<file path="config.mk">
export PLATFORM = ihp-sg13g2
export DESIGN_NAME = mips32_fetch_queue
export DESIGN_NICKNAME = d
export VERILOG_FILES = /design/src/rtl/mips32_pkg.sv /design/src/rtl/mips32_fetch_queue_fetch_fifo.sv /design/src/rtl/mips32_fetch_queue.sv
export SDC_FILE = /design/constraint.sdc
export NUM_CORES = 1
export LEC_CHECK = 0
export ABC_AREA = 1
export BUFFER_PORTS_ARGS = -buffer_cell sg13g2_buf_2
export CAP_MARGIN = 20
export CORE_MARGIN = 22
export CORE_UTILIZATION = 30
export CTS_CLUSTER_DIAMETER = 40
export DETAILED_ROUTE_END_ITERATION = 6
export HOLD_SLACK_MARGIN = 0.02
export PLACE_DENSITY = 0.57
export RECOVER_POWER = 100
export SYNTH_ARGS = -nofsm -noshare
export SYNTH_HDL_FRONTEND = slang
export SYNTH_HIERARCHICAL = 1
export SYNTH_SLANG_ARGS = --single-unit
</file>
<file path="constraint.sdc">
create_clock -name clk1 -period 2.1 [get_ports clk1]
set_input_delay 0 -clock clk1 [delete_from_list [all_inputs] [get_ports clk1]]
set_output_delay 0 -clock clk1 [all_outputs]
set_load 0.03 [all_outputs]
</file>
<file path="src/rtl/mips32_pkg.sv">
// rtl/mips32_pkg.sv - shared MIPS32 pipeline constants, type codes and fetch state encodings
// Purpose: common definitions imported by the fetch front end and neighbouring pipeline stages.
// Contents: default instruction address width, primary opcode constants,
//           pipeline instruction class codes, fetch FSM state encodings.
package mips32_pkg;

    localparam int ADDR_W_DEF = 10;

    localparam logic [5:0] OP_SPECIAL = 6'h00;
    localparam logic [5:0] OP_J       = 6'h02;
    localparam logic [5:0] OP_JAL     = 6'h03;
    localparam logic [5:0] OP_BEQ     = 6'h04;
    localparam logic [5:0] OP_BNE     = 6'h05;
    localparam logic [5:0] OP_ADDIU   = 6'h09;
    localparam logic [5:0] OP_LW      = 6'h23;
    localparam logic [5:0] OP_SW      = 6'h2B;

    typedef enum logic [2:0] {
        PT_ALU    = 3'd0,
        PT_LOAD   = 3'd1,
        PT_STORE  = 3'd2,
        PT_BRANCH = 3'd3,
        PT_JUMP   = 3'd4
    } pipe_type_e;

    typedef enum logic [1:0] {
        F_IDLE    = 2'd0,
        F_REQ     = 2'd1,
        F_WAIT    = 2'd2,
        F_DISCARD = 2'd3
    } fetch_state_e;

endpackage

</file>
<file path="src/rtl/mips32_fetch_queue_fetch_fifo.sv">
// rtl/mips32_fetch_queue_fetch_fifo.sv - synchronous prefetch FIFO with dominant flush
// Purpose: DEPTH-entry FIFO holding fetched {instruction, next-pc} pairs.
// Ports:
//   clk1, rst_n      clock, asynchronous active-low reset
//   push, push_data  write one entry (ignored when full unless a pop frees a slot)
//   pop              remove head (ignored when empty)
//   flush            empty the FIFO; overrides push and pop in the same cycle
//   head             current head entry (contents undefined when count == 0)
//   count            occupancy, 0..DEPTH
module fetch_fifo #(
    parameter int DEPTH = 4,
    parameter int WIDTH = 42,
    localparam int PW = $clog2(DEPTH),
    localparam int CW = PW + 1
) (
    input  logic             clk1,
    input  logic             rst_n,
    input  logic             push,
    input  logic [WIDTH-1:0] push_data,
    input  logic             pop,
    input  logic             flush,
    output logic [WIDTH-1:0] head,
    output logic [CW-1:0]    count
);

    localparam logic [CW-1:0] FULL  = CW'(DEPTH);
    localparam logic [PW-1:0] P_ONE = PW'(1);
    localparam logic [CW-1:0] C_ONE = CW'(1);

    logic [WIDTH-1:0] mem [DEPTH];
    logic [PW-1:0]    wr_ptr;
    logic [PW-1:0]    rd_ptr;
    logic             do_push;
    logic             do_pop;

    assign do_pop  = pop && (count != '0);
    assign do_push = push && ((count != FULL) || do_pop);
    assign head    = mem[rd_ptr];

    always_ff @(posedge clk1 or negedge rst_n) begin
        if (!rst_n) begin
            wr_ptr <= '0;
            rd_ptr <= '0;
            count  <= '0;
        end else if (flush) begin
            wr_ptr <= '0;
            rd_ptr <= '0;
            count  <= '0;
        end else begin
            if (do_push) wr_ptr <= wr_ptr + P_ONE;
            if (do_pop)  rd_ptr <= rd_ptr + P_ONE;
            case ({do_push, do_pop})
                2'b10:   count <= count + C_ONE;
                2'b01:   count <= count - C_ONE;
                default: count <= count;
            endcase
        end
    end

    // Storage needs no reset: the top gates head with count != 0.
    always_ff @(posedge clk1) begin
        if (do_push && !flush) mem[wr_ptr] <= push_data;
    end

endmodule

</file>
<file path="src/rtl/mips32_fetch_queue.sv">
// rtl/mips32_fetch_queue.sv - MIPS32 instruction fetch front end with prefetch queue
// Purpose: fetches word-addressed instructions from a variable-latency memory (one
//          outstanding transaction), buffers them, and hands {ir, npc} to decode.
// Ports:
//   clk1, rst_n                        clock, asynchronous active-low reset
//   imem_req/imem_addr/imem_gnt        request channel, request held until grant
//   imem_rvalid/imem_rdata             in-order read return
//   redirect_valid/redirect_pc         taken branch: flush and restart at target
//   halt                               level, blocks new requests only
//   if_valid/if_ready/if_ir/if_npc     queue head to decode
//   q_count                            queue occupancy
module mips32_fetch_queue
    import mips32_pkg::*;
#(
    parameter int               ADDR_W   = ADDR_W_DEF,
    parameter int               DEPTH    = 4,
    parameter logic [ADDR_W-1:0] RESET_PC = '0,
    localparam int CW = $clog2(DEPTH) + 1
) (
    input  logic              clk1,
    input  logic              rst_n,
    output logic              imem_req,
    output logic [ADDR_W-1:0] imem_addr,
    input  logic              imem_gnt,
    input  logic              imem_rvalid,
    input  logic [31:0]       imem_rdata,
    input  logic              redirect_valid,
    input  logic [ADDR_W-1:0] redirect_pc,
    input  logic              halt,
    output logic              if_valid,
    input  logic              if_ready,
    output logic [31:0]       if_ir,
    output logic [31:0]       if_npc,
    output logic [CW-1:0]     q_count
);

    localparam int               WIDTH   = 32 + ADDR_W;
    localparam logic [CW:0]      DEPTH_X = (CW + 1)'(DEPTH);
    localparam logic [ADDR_W-1:0] A_ONE  = ADDR_W'(1);

    fetch_state_e      state, state_d;
    logic [ADDR_W-1:0] pc, pc_d;
    logic              push;
    logic              space;
    logic [CW:0]       occ;
    logic [WIDTH-1:0]  head;

    // The outstanding fetch already owns a slot, so it is counted before issuing.
    assign occ   = {1'b0, q_count} + {{CW{1'b0}}, (state == F_WAIT)};
    assign space = occ < DEPTH_X;

    assign imem_req  = (state == F_REQ);
    assign imem_addr = pc;
    assign if_valid  = (q_count != '0);
    assign if_ir     = if_valid ? head[WIDTH-1:ADDR_W] : 32'd0;
    assign if_npc    = if_valid ? {{(32-ADDR_W){1'b0}}, head[ADDR_W-1:0]} : 32'd0;

    always_comb begin
        state_d = state;
        pc_d    = pc;
        push    = 1'b0;
        case (state)
            F_IDLE:    if (!halt && space) state_d = F_REQ;
            F_REQ:     if (imem_gnt) begin
                           state_d = F_WAIT;
                           pc_d    = pc + A_ONE;
                       end
            F_WAIT:    if (imem_rvalid) begin
                           push    = 1'b1;
                           state_d = (space && !halt) ? F_REQ : F_IDLE;
                       end
            F_DISCARD: if (imem_rvalid) state_d = F_IDLE;
            default:   state_d = F_IDLE;
        endcase

        if (redirect_valid) begin
            pc_d = redirect_pc;
            push = 1'b0;
            case (state)
                F_IDLE:    state_d = F_IDLE;
                // A granted request still has data in flight that must be swallowed.
                // An ungranted one may be retargeted, or withdrawn when halted.
                F_REQ:     state_d = imem_gnt ? F_DISCARD : (halt ? F_IDLE : F_REQ);
                F_WAIT:    state_d = imem_rvalid ? F_IDLE : F_DISCARD;
                // A return arriving with the redirect completes the pending discard.
                F_DISCARD: state_d = imem_rvalid ? F_IDLE : F_DISCARD;
                default:   state_d = F_IDLE;
            endcase
        end
    end

    always_ff @(posedge clk1 or negedge rst_n) begin
        if (!rst_n) begin
            state <= F_IDLE;
            pc    <= RESET_PC;
        end else begin
            state <= state_d;
            pc    <= pc_d;
        end
    end

    // While waiting, pc already holds the fetched address + 1, i.e. the npc.
    fetch_fifo #(
        .DEPTH (DEPTH),
        .WIDTH (WIDTH)
    ) u_fifo (
        .clk1      (clk1),
        .rst_n     (rst_n),
        .push      (push),
        .push_data ({imem_rdata, pc}),
        .pop       (if_valid && if_ready),
        .flush     (redirect_valid),
        .head      (head),
        .count     (q_count)
    );

endmodule

</file>
---- Word-level counts from Yosys, hierarchy flattened ----
Memories as Yosys holds them, arrays and structs flattened.
Index checks and enable logic that the tools add are counted.
operators by class
  add/sub/neg operators ................... 6
  order comparisons ....................... 1
  equality and inequality tests ........... 10
  mux-type cells .......................... 27
  reductions and logical operators ........ 18
operators with widths
  cell                                                                    number
  10-bit 2-to-1 mux                                                       4
  32-bit 2-to-1 mux                                                       1
  2-bit 2-to-1 mux                                                        11
  3-bit != test (second input constant)                                   4
  10-bit by 1-bit adder with 10-bit output (second input constant)        1
  2-bit one-hot mux with 4 select lines                                   1
  2-bit nonzero test                                                      4
  1-bit 2-to-1 mux                                                        7
  2-bit equality test (second input constant)                             3
  2-bit one-hot mux with 3 select lines                                   1
  3-bit one-hot mux with 2 select lines                                   1
  3-bit nonzero test                                                      2
  1-bit logical AND                                                       5
  2-bit by 1-bit adder with 2-bit output (second input constant)          2
  3-bit by 1-bit adder with 4-bit output                                  1
  2-bit by 1-bit equality test with 1-bit output (second input constant)  2
  4-bit by 3-bit < comparator with 1-bit output (second input constant)   1
  4-bit AND reduction                                                     1
  3-bit by 1-bit adder with 3-bit output (second input constant)          1
  3-bit 2-to-1 mux                                                        1
  3-bit by 1-bit != test with 1-bit output (second input constant)        1
  3-bit by 1-bit subtractor with 3-bit output (second input constant)     1
  1-bit zero test                                                         2
  2-bit zero test                                                         1
  3 further kinds                                                         3
word-level totals
  register bits after elaboration ......... 19
  RAM bits ................................ 168
  bits of input ports ..................... 49
  output and inout port bits .............. 79
  memories kept ........................... 1
memory list
  name        words  width  rd ports  clocked after Yosys merged registers in  wr ports  line                                 RTL
  u_fifo.mem  4      42     1         0                                        1         mips32_fetch_queue_fetch_fifo.sv:30  logic [WIDTH-1:0] mem [DEPTH];

---- Depth between registers and ports, before layout ----
Gate-level depths: netlist of run 1.
  word-level depth ........................ 8
  gate-level depth with buffers ........... 11
  gate-level depth less buffers ........... 9

---- Cells and area by module ----
Netlist of run 1, hierarchy kept.
modules (own cells, without submodules)
  module              instances  cells an instance  area an instance (um^2)
  fetch_fifo          1          879                15428.1
  mips32_fetch_queue  1          169                1921.3

---- Worst setup path before layout of run 1 ----
OpenSTA, ideal clock, no wires.
  path kind ............................... reg-to-reg
  start point ............................. register u_fifo.count[2]
  end point ............................... memory u_fifo.mem[0][8]
  library setup time ...................... 0.127 ns
  arrival ................................. 1.270 ns
  slack ................................... 0.703 ns
  stages on the path, launching flop included .. 11
  buffers on the path ..................... 4
  path through ............................ dfrbpq_1 > nor3_1 > buf_1 > nor2b_1 > nor2_1 > a21oi_2 > nand3_1 > buf_4 > buf_16 > buf_16 > o21ai_1
between the ends
  longest elaborated chain between the ends .. 8
  elaborated cells between the ends (all ways) .. 9
ends and longest elaborated chain
  element                                     line                                                           RTL
  start: declaration                          mips32_fetch_queue_fetch_fifo.sv:23                            output logic [CW-1:0] count
  start signal: assignment                    mips32_fetch_queue_fetch_fifo.sv:53                            2'b10: count <= count + C_ONE;
  start signal: assignment                    mips32_fetch_queue_fetch_fifo.sv:54                            2'b01: count <= count - C_ONE;
  start signal: assignment                    mips32_fetch_queue_fetch_fifo.sv:55                            default: count <= count;
  3-bit nonzero test                          mips32_fetch_queue_fetch_fifo.sv:36, mips32_fetch_queue.sv:54
  1-bit logical AND                           mips32_fetch_queue.sv:111                                      .pop (if_valid && if_ready),
  1-bit logical AND                           mips32_fetch_queue_fetch_fifo.sv:36                            assign do_pop = pop && (count != '0);
  1-bit logical OR (*)                        mips32_fetch_queue_fetch_fifo.sv:37                            assign do_push = push && ((count != FULL) || do_pop);
  1-bit logical AND (*)                       mips32_fetch_queue_fetch_fifo.sv:37
  1-bit logical AND (*)                       mips32_fetch_queue_fetch_fifo.sv:62                            if (do_push && !flush) mem[wr_ptr] <= push_data;
  1-bit 2-to-1 mux (*)                        mips32_fetch_queue_fetch_fifo.sv:62
  1-bit 2-to-1 mux (implied by the code) (*)  mips32_fetch_queue_fetch_fifo.sv:62
  end: declaration                            mips32_fetch_queue_fetch_fifo.sv:30
Every way passes the cells marked *; elsewhere a longest branch is shown, timed or not.

---- Worst setup path after layout of run 1 ----
  start point ............................. register u_fifo.rd_ptr[0]
  end point ............................... output port if_ir[22]
between the ends
  longest elaborated chain between the ends .. 2
ends and longest elaborated chain
  element                   line                                 RTL
  start: declaration        mips32_fetch_queue_fetch_fifo.sv:32  logic [PW-1:0] rd_ptr;
  start signal: assignment  mips32_fetch_queue_fetch_fifo.sv:51  if (do_pop) rd_ptr <= rd_ptr + P_ONE;
  memory read 4 x 42 bit    n/a
  named net head[32]        mips32_fetch_queue.sv:46             logic [WIDTH-1:0] head;
  32-bit 2-to-1 mux         mips32_fetch_queue.sv:55             assign if_ir = if_valid ? head[WIDTH-1:ADDR_W] : 32'd0;
  end: declaration          mips32_fetch_queue.sv:32             output logic [31:0] if_ir,
The timed path passes the listed nets, and every way through them passes these cells.

==> results.sh, run 1 <==
export IMPL_status="finished with violations"
export IMPL_violations="max-fanout violations"
export IMPL_power_frac_seq_pct=50.3
export IMPL_global_route_usage_sum_pct=5.617
export IMPL_fin_worst_skew_ns=0.007352
export IMPL_timing_final_crit_period_ns=1.862
export IMPL_ys_ff_latch=187
export IMPL_cts_setup_buffers=0
export IMPL_report_final_setup_viol=0
export IMPL_cts_made_buffers=49
export IMPL_dr_drc_count=0
export IMPL_grt_remaining_overflow=0
export IMPL_setup_tns_final_ns=0
export IMPL_worst_path_dominant_cell_family="buffers and inverters"
export IMPL_syn_area_per_cell_um2=16.56
export IMPL_total_switching_power_uw=2788
export IMPL_path_cells="buf_1, buf_1, buf_1, buf_1, a21oi_1, a22oi_1, nor2b_1, buf_1"
export IMPL_clock_tree_htree_level_count=5
export IMPL_clock_path_buffers=3
export IMPL_worstMarginPinSlew_ns=0.3557
export IMPL_reg2reg_setup_slack_ns=0.27
export IMPL_cp_data_required_time_ns=2.10
export IMPL_synth_top_cell_by_area="dfrbpq_1"
export IMPL_io_buffer_count=105
export IMPL_post_synth_top_count_cell="nand2_1"
export IMPL_worst_reg2reg_path_startpoint="u_fifo/count[2]"
export IMPL_ioPinCount=128
export IMPL_finalCritPeriodShare_pct=88.66
export IMPL_critPathSlowestCell="dfrbpq_1"
export IMPL_insertion_delay_ns=0.37
export IMPL_slew_limit_headroom_pct=85.82
export IMPL_floorplan_die_width_um=284.5
export IMPL_combPwrFrac_pct=20.2
export IMPL_initialDrtViolationCount=277
export IMPL_drv_max_cap_violation_count=0
export IMPL_grt_first_pass_wirelength_um=53280
export IMPL_synth_common_cells="254 x nand2_1, 187 x dfrbpq_1, 179 x o21ai_1"
export IMPL_dr_total_vias=7752
export IMPL_antenna_cells=0
export IMPL_pwr_density_cell_mw_per_mm2=545.5
export IMPL_intPower_uw=8724
export IMPL_wl_per_cell_um=23.16
export IMPL_clkTransAtPathRegs_ns=0.03
export IMPL_detailed_place_hpwl_um=25960
export IMPL_timing_fmax_mhz=537.1
export IMPL_hold_class="in2reg"
export IMPL_worst_hold_startpoint="redirect_pc[4]"
export IMPL_worstPathMaxFanout=8
export IMPL_final_cell_count_no_fill=1475
export IMPL_core_rowCount=63
export IMPL_place_gp_congestion=0.4960
export IMPL_ir_drop_mv=7.931
export IMPL_antenna_found_initial=0
export IMPL_worstPathBufferInverterCount=5
export IMPL_clkSinkCount=187
export IMPL_first_global_vias=8108
export IMPL_floorplan_tapcells=0
export IMPL_die_height_um=284.5
export IMPL_clockRootBuffer="buf_8"
export IMPL_tritoncts_clock_tree="built"
export IMPL_p_sw_share_pct=24.21
export IMPL_place_area_mm2=0.01881
export IMPL_postSynth_topFlopCell="dfrbpq_1"
export IMPL_pins_over_their_fanout_limit=1
export IMPL_end_point_of_the_worst_hold_path="imem_addr[4]"
export IMPL_post_drt_via_cell_ratio=5.256
export IMPL_syn_inst=1048
export IMPL_worst_setup_path_end_kind="output port"
export IMPL_synth_top_area_share_pct=52.80
export IMPL_floorplan_initialDensity_pct=30.36
export IMPL_synth_yosys_warnings=4
export IMPL_finalWorstSetupSlack_ns=0.2382
export IMPL_fill_cells=3734
export IMPL_synth_area_top_cells="dfrbpq_1 53%, nand2_1 11%, o21ai_1 9.4%"
export IMPL_timing_critical_path_slowest_cell_delay_ns=0.26
export IMPL_grt_max_degree=17
export IMPL_ratio_of_cells_with_drive_above_1_in_the_final_layout_pct=8.610
export IMPL_detail_route_antenna_nets=0
export IMPL_finalHoldWorstSlack_ns=0.1711
export IMPL_total_leakage_power_uw=2.346
export IMPL_cp_data_arrival_time_ns=1.86
export IMPL_start_kind="flip-flop"
export IMPL_r2r_end="u_fifo/mem[2][19]"
export IMPL_r2r_cells=8
export IMPL_power_clock_fraction_pct=29.5
export IMPL_layout_nets=1521
export IMPL_final_max_slew_viol_count=0
export IMPL_ys_seq_area_share_pct=52.80
export IMPL_first_pass_iters=4
export IMPL_routed_wl_um=34160
export IMPL_worst_hold_path_cell_count=4
export IMPL_coreArea_mm2=0.05715
export IMPL_finalHoldViolations=0
export IMPL_timing_critical_path_from="u_fifo/rd_ptr[0]"
export IMPL_area_growth_synth_to_final_pct=21.66
export IMPL_cp_common_cell="buf_1"
export IMPL_place_inst=1362
export IMPL_criticalPathCategory="reg2out"
export IMPL_die_area_mm2=0.08094
export IMPL_rsz_0062_raised_after_global_routing="no"
export IMPL_synth_lib_cells_used_distinct=29
export IMPL_synthesis_area_mm2=0.01735
export IMPL_pre_cts_slack_ns=0.2383
export IMPL_layout_cell_area_non_filler_mm2=0.02111
-- cell usage in the layout (no fill, tap or decap) --
cell type / Yosys / layout
nand2_1: 254 / 260
nor3_1: 3 / 5
a22oi_1: 46 / 46
tielo: 1 / 22
a21o_1: 1 / 1
dfrbpq_1: 187 / 187
mux2_1: 1 / 1
inv_1: 65 / 70
buf_8: 0 / 33
dlygate4sd3_1: 0 / 59
and3_1: 1 / 1
inv_4: 1 / 1
nor2_2: 1 / 1
o21ai_1: 179 / 179
a21oi_1: 92 / 92
nor2b_1: 45 / 45
xor2_1: 1 / 1
buf_2: 16 / 58
buf_1: 47 / 166
nor2_1: 17 / 17
nand2_2: 23 / 17
a21oi_2: 1 / 1
nand3b_1: 2 / 2
buf_16: 26 / 16
nand2b_1: 3 / 3
nand3_1: 17 / 17
tiehi: 1 / 168
xnor2_1: 4 / 4
nand4_1: 2 / 2
-- worst max path at each step --
stage                        end  slack (ns)  cells past startpoint
4_1_cts                if_ir[17]        0.14                      7
6_report               if_ir[22]        0.24                      8
3_3_place_gp   u_fifo/mem[2][17]        0.28                      8
3_5_place_dp   u_fifo/mem[2][19]        0.24                      8
5_1_grt                if_ir[21]        0.04                      8
2_1_floorplan   u_fifo/mem[0][8]        0.70                     10
-- routing by layer --
metal | part of all wire (%) | wire length (um) | track usage (%) | up-vias
Metal3 | 43 | 14820 | 9.008 | 80
Metal5 | 0 | 0 | 0 | -
Metal4 | 1.2 | 393 | 0.07434 | 0
Metal2 | 55 | 18950 | 13.90 | 3417
Metal1 | - | - | - | 4255
-- kinds of logic (layout without fill, tap and decap cells) --
family,count (synthesis),count (layout),share of synthesized area [%]
compound gates,319,319,17.20
xor+xnor,5,5,0.4183
buf+inv,164,403,12.46
flops,187,187,52.80
mux,1,1,0.1046
other cells,2,190,0.08366
simple gates,370,370,16.93
-- per-stage QoR --
stage          power, uW  util (%)
2_1_floorplan       7393         -
6_report           11510     36.93
5_1_grt            12060     36.93
3_3_place_gp        8135     32.91
3_5_place_dp        8166     32.91
4_1_cts            11710     37.27
-- sequential cells by signal, summed over array words and instances (netlist names) --
name and cells:
imem_addr 10, u_fifo/rd_ptr 2, u_fifo/count 3, u_fifo/wr_ptr 2
u_fifo/mem 168, state 2
-- tightest hold or removal path: stages --
cell and delay (ns):
dlygate4sd3_1 0.34, buf_2 0.07, nor2_1 0.03, a21oi_1 0.04
-- cell type report --
cell class	count	area [um2]	share of cell area, %
timing repair buffer	283	2694	12.76
sequential	187	9161	43.40
clock buffer	49	1504	7.126
multi-input combinational	695	5978	28.32
tie	190	1379	6.533
clock inverter	5	27.22	0.1289
inverter	66	364.7	1.728
-- repair_timing --
action	in CTS	in global routing
setup endpoints to repair	0	5
gates resized for setup	0	3
endpoints found under the hold margin	148	0
hold buffers	59	0
-- power groups by stage --
stage	Clock [uW]	Combinational (uW)	Sequential, uW
after floorplan	0	1580	5820
after global placement	0	2310	5830
after detailed placement	0	2330	5840
after CTS	3460	2460	5790
after global routing	3610	2620	5830
final	3400	2330	5790
Power figures use the tool's default switching activity.
==> run 2, diff against run 1 <==
- CELL_PAD_IN_SITES_DETAIL_PLACEMENT: not set -> 0
- CELL_PAD_IN_SITES_GLOBAL_PLACEMENT: not set -> 1
- CORE_UTILIZATION: 30 -> 32
- PLACE_DENSITY: 0.57 -> 0.69
==> run 2 against run 1 <==
Net effect: the run still ends with max-fanout violations unresolved; global-route usage is 0.27 points higher; die area is 5.3% lower; register-to-register slack worse by 0.02 ns; cell area hardly changed; sequential power hardly changed; routed wire length is 1.4% lower; fmax is 1.1% lower; sequential share of layout area hardly changed; critical path depth stayed put; setup slack worse by 0.021 ns; clock skew is 0.0063 ns higher.
==> results.sh, run 2 (synthesized netlist as in run 1, its figures left out) <==
export IMPL_grt_max_degree=17
export IMPL_status="finished with violations"
export IMPL_routed_wl_um=33700
export IMPL_dr_drc_count=0
export IMPL_clkTransAtPathRegs_ns=0.03
export IMPL_cp_data_required_time_ns=2.10
export IMPL_power_clock_fraction_pct=29.6
export IMPL_antenna_found_initial=0
export IMPL_timing_final_crit_period_ns=1.883
export IMPL_area_growth_synth_to_final_pct=21.57
export IMPL_fin_worst_skew_ns=0.01368
export IMPL_largest_register_ff_count=168
export IMPL_antenna_cells=0
export IMPL_worst_reg2reg_path_startpoint="u_fifo/count[2]"
export IMPL_clock_path_buffers=3
export IMPL_metal2_usage_pct=14.52
export IMPL_cts_made_buffers=49
export IMPL_floorplan_tapcells=0
export IMPL_reg2reg_setup_slack_ns=0.25
export IMPL_worstMarginPinSlew_ns=0.3388
export IMPL_coreArea_mm2=0.05357
export IMPL_grt_first_pass_wirelength_um=52830
export IMPL_worstPathMaxFanout=8
export IMPL_clockRootBuffer="buf_8"
export IMPL_report_final_setup_viol=0
export IMPL_slew_limit_headroom_pct=86.49
export IMPL_p_sw_share_pct=24.21
export IMPL_violations="max-fanout violations"
export IMPL_grt_remaining_overflow=0
export IMPL_first_global_vias=8091
export IMPL_hold_class="in2reg"
export IMPL_floorplan_initialDensity_pct=32.39
export IMPL_finalHoldViolations=0
export IMPL_layout_common_cells="256 x nand2_1, 187 x dfrbpq_1, 179 x o21ai_1"
export IMPL_power_frac_seq_pct=50.2
export IMPL_detailed_place_hpwl_um=25740
export IMPL_drv_max_cap_violation_count=0
export IMPL_dr_total_vias=7616
export IMPL_detail_route_antenna_nets=0
export IMPL_floorplan_die_width_um=276.9
export IMPL_core_rowCount=61
export IMPL_cts_repair_resize_count=0
export IMPL_cp_data_arrival_time_ns=1.88
export IMPL_layout_nets=1519
export IMPL_ratio_of_cells_with_drive_above_1_in_the_final_layout_pct=8.690
export IMPL_pins_over_their_fanout_limit=1
export IMPL_total_switching_power_uw=2789
export IMPL_r2r_cells=9
export IMPL_r2r_end="u_fifo/mem[3][3]"
export IMPL_largest_register="u_fifo/mem"
export IMPL_criticalPathCategory="reg2out"
export IMPL_ir_drop_mv=14.23
export IMPL_global_route_usage_metal3_pct=9.540
export IMPL_final_max_slew_viol_count=0
export IMPL_busiest_layer="Metal2"
export IMPL_global_route_metal4_usage_pct=0
export IMPL_io_buffer_count=105
export IMPL_die_height_um=276.9
export IMPL_initialDrtViolationCount=207
export IMPL_cts_setup_buffers=0
export IMPL_rsz_0062_raised_after_global_routing="no"
export IMPL_timing_fmax_mhz=531.2
export IMPL_pwr_density_cell_mw_per_mm2=546.1
export IMPL_die_area_mm2=0.07665
export IMPL_ioPinCount=128
export IMPL_tritoncts_clock_tree="built"
export IMPL_finalCritPeriodShare_pct=89.65
export IMPL_intPower_uw=8729
export IMPL_insertion_delay_ns=0.38
export IMPL_post_drt_via_cell_ratio=5.170
export IMPL_timing_critical_path_from="u_fifo/rd_ptr[0]"
export IMPL_worst_setup_path_end_kind="output port"
export IMPL_worst_setup_path_endpoint="if_ir[16]"
export IMPL_start_kind="flip-flop"
export IMPL_place_gp_congestion=0.5082
export IMPL_first_pass_iters=4
export IMPL_wl_per_cell_um=22.88
export IMPL_utilization_of_the_core_after_routing_pct=39.38
export IMPL_most_common_cell_after_layout_fill_and_taps_aside="nand2_1"
export IMPL_combPwrFrac_pct=20.2
export IMPL_global_route_usage_sum_pct=5.891
export IMPL_total_leakage_power_uw=2.120
export IMPL_setup_tns_final_ns=0
export IMPL_clkSinkCount=187
export IMPL_clock_tree_htree_level_count=5
[run 2: layout make-up]
class                   count  area (um2)
tie cells                 190        1379
clock inverters             5       27.22
fillers                  3473       32470
repair buffers            281        2665
clock buffers              49        1504
inverters                  66       364.7
flip-flops and latches    187        9161
multi-input cells         695        5993
[run 2: worst min path at each step]
stage / start / to / slack (ns) / cells past startpoint
2_1_floorplan: rst_n / imem_addr[0] / 0.1 / 0
3_3_place_gp: redirect_pc[3] / imem_addr[3] / 0.17 / 3
3_5_place_dp: redirect_pc[3] / imem_addr[3] / 0.17 / 3
4_1_cts: imem_gnt / imem_addr[6] / 0.02 / 6
5_1_grt: redirect_pc[6] / imem_addr[6] / 0.11 / 4
6_report: imem_gnt / imem_addr[6] / 0.11 / 6
[run 2: per-stage QoR]
stage	total power (uW)	worst slack (ns)	hold WS (ns)	instance area, um2	std cells
floorplan	7393	0.7028	0.09701	18720	1236
global placement	8158	0.4254	0.1700	18750	1359
detailed placement	8175	0.2783	0.1701	18760	1361
CTS	11740	0.1839	0.02346	21240	1473
global route	12080	0.02715	0.1146	21090	1473
finish	11520	0.2174	0.1145	21090	1473
[run 2: power by group through the flow]
stage                     logic, uW  clock network [uW]  registers [uW]
after floorplan                1580                   0            5820
after global placement         2330                   0            5830
after detailed placement       2340                   0            5830
after CTS                      2470                3480            5790
after global routing           2620                3630            5830
final                          2330                3410            5780
[run 2: timing repair]
action                                  in CTS  in global routing
hold endpoints to repair                   148                  0
hold buffers                                58                  0
endpoints found under the setup margin       0                  0
[run 2: worst max-delay path, cell delays in order, from the launching register on]
cell      delay, ns
dfrbpq_1       0.27
buf_1          0.22
buf_1          0.17
buf_1          0.17
buf_1          0.18
a21oi_1        0.10
a22oi_1        0.09
nor2b_1        0.13
buf_1          0.18
[run 2: layer usage]
layer	up-vias	wire length, um
Metal1	4252	-
Metal2	3306	18650
Metal3	58	14780
Metal4	0	264
Metal5	-	0
==> run 3, diff against run 2 <==
- CAP_MARGIN: 20 -> not set
- CORE_MARGIN: 22 -> 30
- clock period: 2.1 -> 2.4 ns (I/O delays scaled with it)
==> run 3 against run 2 <==
Net effect: the flow still finishes with violations (max-fanout violations); final cell count decreased by 0.54%; die area up 12%; core utilization fell by 0.14 points; combinational power down 12%; critical path depth unchanged; clock skew decreased by 0.010 ns; global-route usage shrank 0.45 points; sequential share of layout area up 0.15 points; critical endpoint is now if_ir[30]; highest routed layer is now Metal5.
==> results.sh, run 3 (synthesized netlist as in run 1, its figures left out) <==
export IMPL_largest_register_ff_count=168
export IMPL_detailed_place_hpwl_um=26960
export IMPL_core_rowCount=61
export IMPL_timing_critical_path_slowest_cell_delay_ns=0.26
export IMPL_worstPathBufferInverterCount=5
export IMPL_layout_common_cells="256 x nand2_1, 187 x dfrbpq_1, 179 x o21ai_1"
export IMPL_largest_register="u_fifo/mem"
export IMPL_drv_max_cap_violation_count=0
export IMPL_wl_per_cell_um=23.78
export IMPL_layout_nets=1511
export IMPL_dr_drc_count=0
export IMPL_insertion_delay_ns=0.38
export IMPL_io_buffer_count=105
export IMPL_routed_wl_um=34840
export IMPL_violations="max-fanout violations"
export IMPL_pwr_density_cell_mw_per_mm2=480.0
export IMPL_final_max_slew_viol_count=0
export IMPL_report_final_setup_viol=0
export IMPL_pins_over_their_fanout_limit=1
export IMPL_finalWorstSetupSlack_ns=0.3847
export IMPL_first_global_vias=8146
export IMPL_topRoutingLayerUsed="Metal5"
export IMPL_start_kind="flip-flop"
export IMPL_cp_data_arrival_time_ns=2.02
export IMPL_die_height_um=292.9
export IMPL_coreArea_mm2=0.05357
export IMPL_clkSinkCount=187
export IMPL_clock_path_buffers=3
export IMPL_metal3WireLength_um=15270
export IMPL_criticalPathCategory="reg2out"
export IMPL_cts_made_buffers=49
export IMPL_antenna_found_initial=0
export IMPL_status="finished with violations"
export IMPL_worst_path_dominant_cell_family="buffers and inverters"
export IMPL_fin_worst_skew_ns=0.003650
export IMPL_ir_drop_mv=10.94
export IMPL_utilization_of_the_core_after_routing_pct=39.24
export IMPL_global_route_usage_sum_pct=5.441
export IMPL_path_cells="inv_1, buf_1, buf_1, buf_1, nand2_1, a22oi_1, nor2b_1, buf_2"
export IMPL_slew_limit_headroom_pct=85.67
export IMPL_cp_common_cell="buf_1"
export IMPL_floorplan_tapcells=0
export IMPL_initialDrtViolationCount=307
export IMPL_worst_setup_path_end_kind="output port"
export IMPL_reg2reg_setup_slack_ns=0.45
export IMPL_grt_max_degree=17
export IMPL_detail_route_wirelength_metal2_um=19020
export IMPL_pre_cts_slack_ns=0.5798
export IMPL_cp_data_required_time_ns=2.40
export IMPL_rsz_0062_raised_after_global_routing="no"
export IMPL_critPathSlowestCell="dfrbpq_1"
export IMPL_clock_tree_htree_level_count=5
export IMPL_route_metal4_wl_um=552
export IMPL_timing_fmax_mhz=496.2
export IMPL_tritoncts_clock_tree="built"
export IMPL_post_drt_via_cell_ratio=5.246
export IMPL_worstPathMaxFanout=8
export IMPL_clockRootBuffer="buf_8"
export IMPL_floorplan_die_width_um=292.9
export IMPL_hold_class="in2reg"
export IMPL_finalHoldViolations=0
export IMPL_grt_remaining_overflow=0
export IMPL_grt_first_pass_wirelength_um=54580
export IMPL_clkTransAtPathRegs_ns=0.03
export IMPL_setup_tns_final_ns=0
export IMPL_detail_route_antenna_nets=0
export IMPL_place_gp_congestion=0.4924
export IMPL_ioPinCount=128
export IMPL_timing_final_crit_period_ns=2.015
export IMPL_cts_repair_resize_count=0
export IMPL_dr_total_vias=7686
export IMPL_ratio_of_cells_with_drive_above_1_in_the_final_layout_pct=8.328
export IMPL_most_common_cell_after_layout_fill_and_taps_aside="nand2_1"
export IMPL_die_area_mm2=0.08576
export IMPL_finalCritPeriodShare_pct=83.97
export IMPL_worstMarginPinSlew_ns=0.3594
export IMPL_antenna_cells=0
export IMPL_first_pass_iters=4
export IMPL_floorplan_initialDensity_pct=32.39
export IMPL_area_growth_synth_to_final_pct=21.15
export IMPL_total_leakage_power_uw=2.127
run 3: changes by cell type in the layout (fill, tap and decap cells not counted), sizes merged:
cell / before / now
buf: 272 / 264
run 3: final timing paths:
| path | cells past startpoint | to | start |
|---|---|---|---|
| worst max-delay path | 8 | if_ir[30] | u_fifo/rd_ptr[0] |
| worst min-delay path | 4 | imem_addr[6] | redirect_pc[6] |
| worst max register to register | 8 | u_fifo/mem[1][2] | u_fifo/count[2] |
| worst min register to register | 2 | u_fifo/mem[1][8] | u_fifo/mem[1][8] |
| max in group asynchronous | 3 | u_fifo/count[1] | rst_n |
| min in group asynchronous | 2 | state[1] | rst_n |
run 3: area by class of cell:
| class | count | area [um2] |
|---|---|---|
| timing repair buffer | 273 | 2598 |
| sequential | 187 | 9161 |
| fill | 3461 | 32550 |
| clock inverter | 5 | 27.22 |
| multi-input combinational | 695 | 5988 |
| inverter | 66 | 364.7 |
| tie | 190 | 1379 |
| clock buffer | 49 | 1504 |
run 3: what timing repair did:
item / 4_1_cts / 5_1_grt
setup buffers: 0 / 0
endpoints found under the hold margin: 148 / 0
setup endpoints to repair: 0 / 0
hold buffers: 58 / 0
run 3: layer usage:
layer	global-route usage (%)	vias up
Metal3	8.797	92
Metal5	0	-
Metal2	13.25	3354
Metal4	0.1746	2
Metal1	-	4238
run 3: where the power goes:
group          switching [uW]  total, uW  internal, uW
logic                    1280       2040           757
registers                 184       5070          4880
clock network             999       2990          1980
total                    2460      10100          7620
run 3: stage by stage:
step	hold slack (ns)	std cells	cell area, um2	power [uW]
final	0.1690	1465	21020	10090
after global routing	0.1422	1465	21020	10580
after CTS	0.1469	1465	21150	10280
after detailed placement	0.1872	1353	18670	7173
after global placement	0.1877	1353	18670	7158
after floorplan	0.09701	1236	18720	6469
run 3: worst min-delay path: stages:
cell and delay (ns):
dlygate4sd3_1 0.34, buf_2 0.07, nor2_1 0.03, a21oi_1 0.03
